[src/rtl/seg7_scan_ctrl_if.sv]
// Bus bundle between a host and the 7-segment scan controller.
// The host drives data/strobes; the controller drives anodes, segments and status.
interface seg7_scan_ctrl_if #(
    parameter int NUM_DIGITS = 4
);
    logic                      ENABLE;
    logic                      LOAD;
    logic [4*NUM_DIGITS-1:0]   DATA_IN;
    logic [NUM_DIGITS-1:0]     DP_IN;
    logic [NUM_DIGITS-1:0]     AN;
    logic [7:0]                SEG;
    logic                      FRAME_DONE;
    logic                      PENDING;

    modport master (
        output ENABLE, LOAD, DATA_IN, DP_IN,
        input  AN, SEG, FRAME_DONE, PENDING
    );

    modport slave (
        input  ENABLE, LOAD, DATA_IN, DP_IN,
        output AN, SEG, FRAME_DONE, PENDING
    );
endinterface

[src/rtl/seg7_scan_ctrl.sv]
// Time-multiplexed scan controller for a common-anode 7-segment display with
// built-in prescaler, inter-digit blanking and frame-synchronous double buffering.
module seg7_scan_ctrl #(
    parameter int NUM_DIGITS   = 4,
    parameter int DIV          = 20000,
    parameter int BLANK_CYCLES = 16
) (
    input  logic             CLK,
    input  logic             RST,
    seg7_scan_ctrl_if.slave  bus
);

    localparam int IDX_W  = $clog2(NUM_DIGITS);
    localparam int CNT_W  = $clog2(DIV);
    localparam int BCNT_W = $clog2(BLANK_CYCLES + 1);

    localparam logic [IDX_W-1:0]  IDX_LAST  = IDX_W'(NUM_DIGITS - 1);
    localparam logic [CNT_W-1:0]  CNT_LAST  = CNT_W'(DIV - 1);
    localparam logic [BCNT_W-1:0] BCNT_LAST = BCNT_W'(BLANK_CYCLES - 1);

    typedef enum logic [1:0] {
        OFF   = 2'd0,
        SHOW  = 2'd1,
        BLANK = 2'd2
    } state_t;

    state_t                   state_q, state_d;
    logic [IDX_W-1:0]         idx_q, idx_d;
    logic [CNT_W-1:0]         cnt_q, cnt_d;
    logic [BCNT_W-1:0]        bcnt_q, bcnt_d;

    logic [4*NUM_DIGITS-1:0]  active_data_q, active_data_d;
    logic [NUM_DIGITS-1:0]    active_dp_q, active_dp_d;
    logic [4*NUM_DIGITS-1:0]  shadow_data_q, shadow_data_d;
    logic [NUM_DIGITS-1:0]    shadow_dp_q, shadow_dp_d;
    logic                     pending_q, pending_d;

    logic [NUM_DIGITS-1:0]    an_q, an_d;
    logic [7:0]               seg_q, seg_d;
    logic                     frame_done_q, frame_done_d;
    logic                     commit;

    // Active-low segment pattern (g..a) for one hex nibble.
    function automatic logic [6:0] hex_to_seg(input logic [3:0] nib);
        logic [6:0] s;
        case (nib)
            4'h0: s = 7'h40;
            4'h1: s = 7'h79;
            4'h2: s = 7'h24;
            4'h3: s = 7'h30;
            4'h4: s = 7'h19;
            4'h5: s = 7'h12;
            4'h6: s = 7'h02;
            4'h7: s = 7'h78;
            4'h8: s = 7'h00;
            4'h9: s = 7'h10;
            4'hA: s = 7'h08;
            4'hB: s = 7'h03;
            4'hC: s = 7'h46;
            4'hD: s = 7'h21;
            4'hE: s = 7'h06;
            default: s = 7'h0E;
        endcase
        return s;
    endfunction

    always_ff @(posedge CLK or posedge RST) begin
        if (RST) begin
            state_q       <= OFF;
            idx_q         <= '0;
            cnt_q         <= '0;
            bcnt_q        <= '0;
            active_data_q <= '0;
            active_dp_q   <= '0;
            shadow_data_q <= '0;
            shadow_dp_q   <= '0;
            pending_q     <= 1'b0;
            an_q          <= '1;
            seg_q         <= 8'hFF;
            frame_done_q  <= 1'b0;
        end else begin
            state_q       <= state_d;
            idx_q         <= idx_d;
            cnt_q         <= cnt_d;
            bcnt_q        <= bcnt_d;
            active_data_q <= active_data_d;
            active_dp_q   <= active_dp_d;
            shadow_data_q <= shadow_data_d;
            shadow_dp_q   <= shadow_dp_d;
            pending_q     <= pending_d;
            an_q          <= an_d;
            seg_q         <= seg_d;
            frame_done_q  <= frame_done_d;
        end
    end

    always_comb begin
        state_d      = state_q;
        idx_d        = idx_q;
        cnt_d        = cnt_q;
        bcnt_d       = bcnt_q;
        frame_done_d = 1'b0;
        commit       = 1'b0;

        case (state_q)
            OFF: begin
                idx_d  = '0;
                cnt_d  = '0;
                bcnt_d = '0;
                commit = pending_q;
                if (bus.ENABLE) begin
                    state_d = SHOW;
                end
            end
            SHOW: begin
                if (!bus.ENABLE) begin
                    state_d = OFF;
                    idx_d   = '0;
                    cnt_d   = '0;
                    bcnt_d  = '0;
                end else if (cnt_q == CNT_LAST) begin
                    cnt_d   = '0;
                    state_d = BLANK;
                end else begin
                    cnt_d = cnt_q + 1'b1;
                end
            end
            BLANK: begin
                // Dropping ENABLE here aborts the frame without a commit or FRAME_DONE.
                if (!bus.ENABLE) begin
                    state_d = OFF;
                    idx_d   = '0;
                    cnt_d   = '0;
                    bcnt_d  = '0;
                end else if (bcnt_q == BCNT_LAST) begin
                    bcnt_d  = '0;
                    state_d = SHOW;
                    if (idx_q == IDX_LAST) begin
                        idx_d        = '0;
                        frame_done_d = 1'b1;
                        commit       = pending_q;
                    end else begin
                        idx_d = idx_q + 1'b1;
                    end
                end else begin
                    bcnt_d = bcnt_q + 1'b1;
                end
            end
            default: begin
                state_d = OFF;
                idx_d   = '0;
                cnt_d   = '0;
                bcnt_d  = '0;
            end
        endcase

        // Commit reads the old shadow, so a LOAD on the same edge stays pending.
        active_data_d = commit ? shadow_data_q : active_data_q;
        active_dp_d   = commit ? shadow_dp_q   : active_dp_q;
        shadow_data_d = bus.LOAD ? bus.DATA_IN : shadow_data_q;
        shadow_dp_d   = bus.LOAD ? bus.DP_IN   : shadow_dp_q;
        pending_d     = bus.LOAD | (pending_q & ~commit);

        an_d  = '1;
        seg_d = 8'hFF;
        if (state_d == SHOW) begin
            for (int i = 0; i < NUM_DIGITS; i++) begin
                an_d[i] = (idx_d != IDX_W'(i));
            end
            seg_d = {~active_dp_d[idx_d],
                     hex_to_seg(active_data_d[{idx_d, 2'b00} +: 4])};
        end
    end

    assign bus.AN         = an_q;
    assign bus.SEG        = seg_q;
    assign bus.FRAME_DONE = frame_done_q;
    assign bus.PENDING    = pending_q;

endmodule

[src/flat_wrapper.sv]
// flat-port wrapper written by rule: the top's interface ports become plain ports
module seg7_scan_ctrl_flat 
#(
    parameter int NUM_DIGITS   = 4,
    parameter int DIV          = 20000,
    parameter int BLANK_CYCLES = 16
)
  (CLK, RST, bus_ENABLE, bus_LOAD, bus_DATA_IN, bus_DP_IN, bus_AN, bus_SEG, bus_FRAME_DONE, bus_PENDING);
  seg7_scan_ctrl_if #(.NUM_DIGITS(NUM_DIGITS)) bus_i ();
  input  logic CLK;
  input  logic RST;
  input wire logic [$bits(bus_i.ENABLE)-1:0] bus_ENABLE;
  input wire logic [$bits(bus_i.LOAD)-1:0] bus_LOAD;
  input wire logic [$bits(bus_i.DATA_IN)-1:0] bus_DATA_IN;
  input wire logic [$bits(bus_i.DP_IN)-1:0] bus_DP_IN;
  output wire logic [$bits(bus_i.AN)-1:0] bus_AN;
  output wire logic [$bits(bus_i.SEG)-1:0] bus_SEG;
  output wire logic [$bits(bus_i.FRAME_DONE)-1:0] bus_FRAME_DONE;
  output wire logic [$bits(bus_i.PENDING)-1:0] bus_PENDING;
  assign bus_i.ENABLE = bus_ENABLE;
  assign bus_i.LOAD = bus_LOAD;
  assign bus_i.DATA_IN = bus_DATA_IN;
  assign bus_i.DP_IN = bus_DP_IN;
  assign bus_AN = bus_i.AN;
  assign bus_SEG = bus_i.SEG;
  assign bus_FRAME_DONE = bus_i.FRAME_DONE;
  assign bus_PENDING = bus_i.PENDING;
  seg7_scan_ctrl #(.NUM_DIGITS(NUM_DIGITS), .DIV(DIV), .BLANK_CYCLES(BLANK_CYCLES)) u_core (.CLK(CLK), .RST(RST), .bus(bus_i));
endmodule
[config.mk]
export PLATFORM = asap7
export DESIGN_NAME = seg7_scan_ctrl_flat
export DESIGN_NICKNAME = d
export VERILOG_FILES = /design/src/rtl/seg7_scan_ctrl_if.sv /design/src/rtl/seg7_scan_ctrl.sv /design/src/flat_wrapper.sv
export SDC_FILE = /design/constraint.sdc
export NUM_CORES = 1
export LEC_CHECK = 0
export BUFFER_PORTS_ARGS = -buffer_cell BUFx2_ASAP7_75t_R
export CORE_MARGIN = 1
export CORE_UTILIZATION = 59
export CORNER = BC
export CTS_BUF_LIST = BUFx2_ASAP7_75t_R
export DETAILED_ROUTE_END_ITERATION = 16
export PLACE_DENSITY = 0.8
export SLEW_MARGIN = 10
export SYNTH_ARGS = -nofsm -noshare
export SYNTH_HDL_FRONTEND = slang
export SYNTH_SLANG_ARGS = --single-unit
[constraint.sdc]
# times in ps, capacitances in fF
create_clock -name CLK -period 555 [get_ports CLK]
set_input_delay 27.75 -clock CLK [delete_from_list [all_inputs] [get_ports CLK]]
set_output_delay 27.75 -clock CLK [all_outputs]
set_load 5 [all_outputs]
==> flow_summary.ini <==
[outcome]
status = complete, no violations

[sta]
holdWs_ps = 1.78
drv_slew = 0
setup_viol = 0
worst_slack_ps = 134
clock_skew_ps = 4.89
hold_viol = 0
maxSlewHeadroom_pct = 23.7
fin_crit_ps = 421
worst_slew_pin_slew_ps = 244
grt_setup_unrepaired = false
finalSetupTns_ps = 0
period_share_pct = 75.9
fmax_mhz = 2370

[layout]
area_growth_pct = 16.7
layout_common_cells = BUFx2, DFFASRHQNx1, TIEHIx1
layout.cells.non_filler = 610
final_util_pct = 70.2
num_antenna_cells = 0
finalNetCount = 555
drive_above_1_share_pct = 30.6
final_common_cell = BUFx2
final_area_um2 = 70.8
fillers = 492

[grt]
overflow = 0
grt_pass1_vias = 3800
grt_pass1_wl_mm = 1.77
grt_start_max_net_pins = 41
grtUsageTotal_pct = 8.99

[routing]
drc = 0
m4_length_um = 103
drt_first_pass_iters = 4
ant_nets = 0
m2Wirelength_um = 398
finalWirelength_mm = 1.11
post_drt_wl_per_cell_um = 1.81
via_per_inst = 6.98
drt_iter0_drc = 127
routed-wl-m3_um = 583
vias = 4260

[synth]
synth_area_leader_cell = DFFASRHQNx1
ys_warn_count = 1
syn_area_um2 = 60.7
synth_ff_type = DFFASRHQNx1
synth_cell_types = 33
ys_ff_latch = 78
yosys-top-cells-area = DFFASRHQNx1, NAND2x1, AOI211x1
synthCells = 395
netlist.area_leader.share_pct = 48.7
syn_area_per_cell_um2 = 0.154
ys_async_sr_fraction_pct = 100
synth_seq_area_share_pct = 48.7

[setup_path]
worstPathMaxFanout = 18
max_stage_delay_ps = 74
path_buf_inv = 1
path_cells = INVx1 -> AND3x1 -> NAND3x1 -> OA211x2 -> AO22x1 -> AO221x1 -> OA211x2 -> AO21x1 -> AO221x1
startpoint_type = flip-flop
crit_required_ps = 601
arrival_ps = 467
crit_family = compound AO/OA/AOI/OAI gates
path_class = reg2reg
cp-end-kind = flip-flop
critPathSlowestCell = DFFASRHQNx1

[pwr]
p_leak_nw = 32.8
ir_drop_v = 0.00219
total_power_mw = 0.406
power.density_mw_per_mm2 = 5730

[job]
cap_violations = 0

[place]
post-dp-hpwl_um = 767
port_buffers = 37
placed_area_um2 = 67.1
post-place-ws_ps = 144
gp_congestion = 0.555
dp.cells = 560

[floorplan]
rows = 37
start_util_pct = 60.2
core_um2 = 101
die-area_um2 = 147
die_h_um = 12.1
io_pins = 38
die_x_um = 12.1

[clock_tree]
numCtsBuffers = 9
cts.path.max_buffers = 2
cts_setup_buffers = 0
cts_htree_levels = 3
cts-resized-gates = 0
clock_sink_count = 78
cts_tree = done
clock_latency_ps = 49
clkSlewWorstSetupHoldPaths_ps = 32
root_buffer = BUFx2

[worst_hold_path]
min_path_type = in2reg
==> path summary, 6_finish.rpt <==
check / startpoint / endpoint / slack (ps) / cells past startpoint
setup / recovery: u_core.state_q[1] / u_core.bus.SEG[1] / 134 / 9
max in group asynchronous: RST / u_core.bus.AN[0] / 451 / 3
min in group asynchronous: RST / u_core.active_dp_q[1] / 2 / 2
hold / removal: bus_DP_IN[0] / u_core.shadow_dp_q[0] / 2 / 3
setup reg to reg: u_core.state_q[1] / u_core.bus.SEG[1] / 134 / 9
hold reg to reg: u_core.active_data_q[14] / u_core.active_data_q[14] / 39 / 1
==> metal layers <==
metal / vias to the layer above / GRT usage (%) / share of wire, %
M7: - / 0 / 0
M6: 0 / 0 / 0
M5: 0 / 2.42 / 1.8
M4: 21 / 2.71 / 9.3
M3: 271 / 18.3 / 53
M2: 2364 / 20.8 / 36
M1: 1604 / - / -
==> sequential cells by signal, indices dropped and copies added, names as in the netlist <==
signal and count:
u_core.bcnt_q 5, u_core.idx_q 2, u_core.active_data_q 16, u_core.shadow_data_q 16, u_core.shadow_dp_q 4, u_core.bus.FRAME_DONE 1
u_core.cnt_q 15, u_core.bus.SEG 8, u_core.active_dp_q 4, u_core.bus.AN 4, u_core.state_q 2, u_core.bus.PENDING 1
==> synth_stat cells, types with 2 or more instances <==
cell type	n
XOR2x2	5
BUFx2	22
OR3x1	15
AO211x2	2
INVx1	32
AOI21x1	6
AO221x1	15
OA21x2	25
OA211x2	5
OR5x1	2
NOR2x1	9
AOI22x1	5
AND2x2	27
DFFASRHQNx1	78
AND3x1	27
AND4x1	13
OR4x1	4
BUFx6f	2
OAI21x1	8
AND5x1	11
OR2x2	6
AO21x1	17
AOI211x1	15
AO22x1	2
NAND2x1	34
==> tightest hold or removal path, stage by stage <==
cell	delay, ps
BUFx2	10
BUFx2	12
OA21x2	15
==> cells by family after synthesis <==
group                    share of synthesized area [%]
flip-flops                                        48.7
adder cells (fa/ha/maj)                          0.216
XOR/XNOR                                          1.59
AO/OA/AOI/OAI                                     20.8
AND/OR/NAND/NOR                                   23.0
buffers and inverters                             5.53
other                                           0.0721
==> repair_timing <==
item / CTS / global route
endpoints found under the hold margin: 21 / 12
hold buffers: 22 / 12
setup endpoints to repair: 0 / 0
==> layout make-up <==
cell class                 instances  area, µm²  area share (%)
clock buffer                       9      0.656           0.926
sequential                        78       29.6            41.7
inverter                          33       1.47            2.08
tap                               74       2.16            3.05
multi-input combinational        259       27.7            39.1
timing repair buffer              72       5.26            7.43
clock inverter                     7      0.583           0.823
tie                               78       3.41            4.82
==> power by group <==
group	internal, mW	total, mW	switching [mW]	leakage (nW)
clock	0.0304	0.112	0.0813	0.815
sequential	0.184	0.195	0.0110	9.07
combinational	0.0439	0.0988	0.0548	22.9
(Power assumes the default switching activity.)
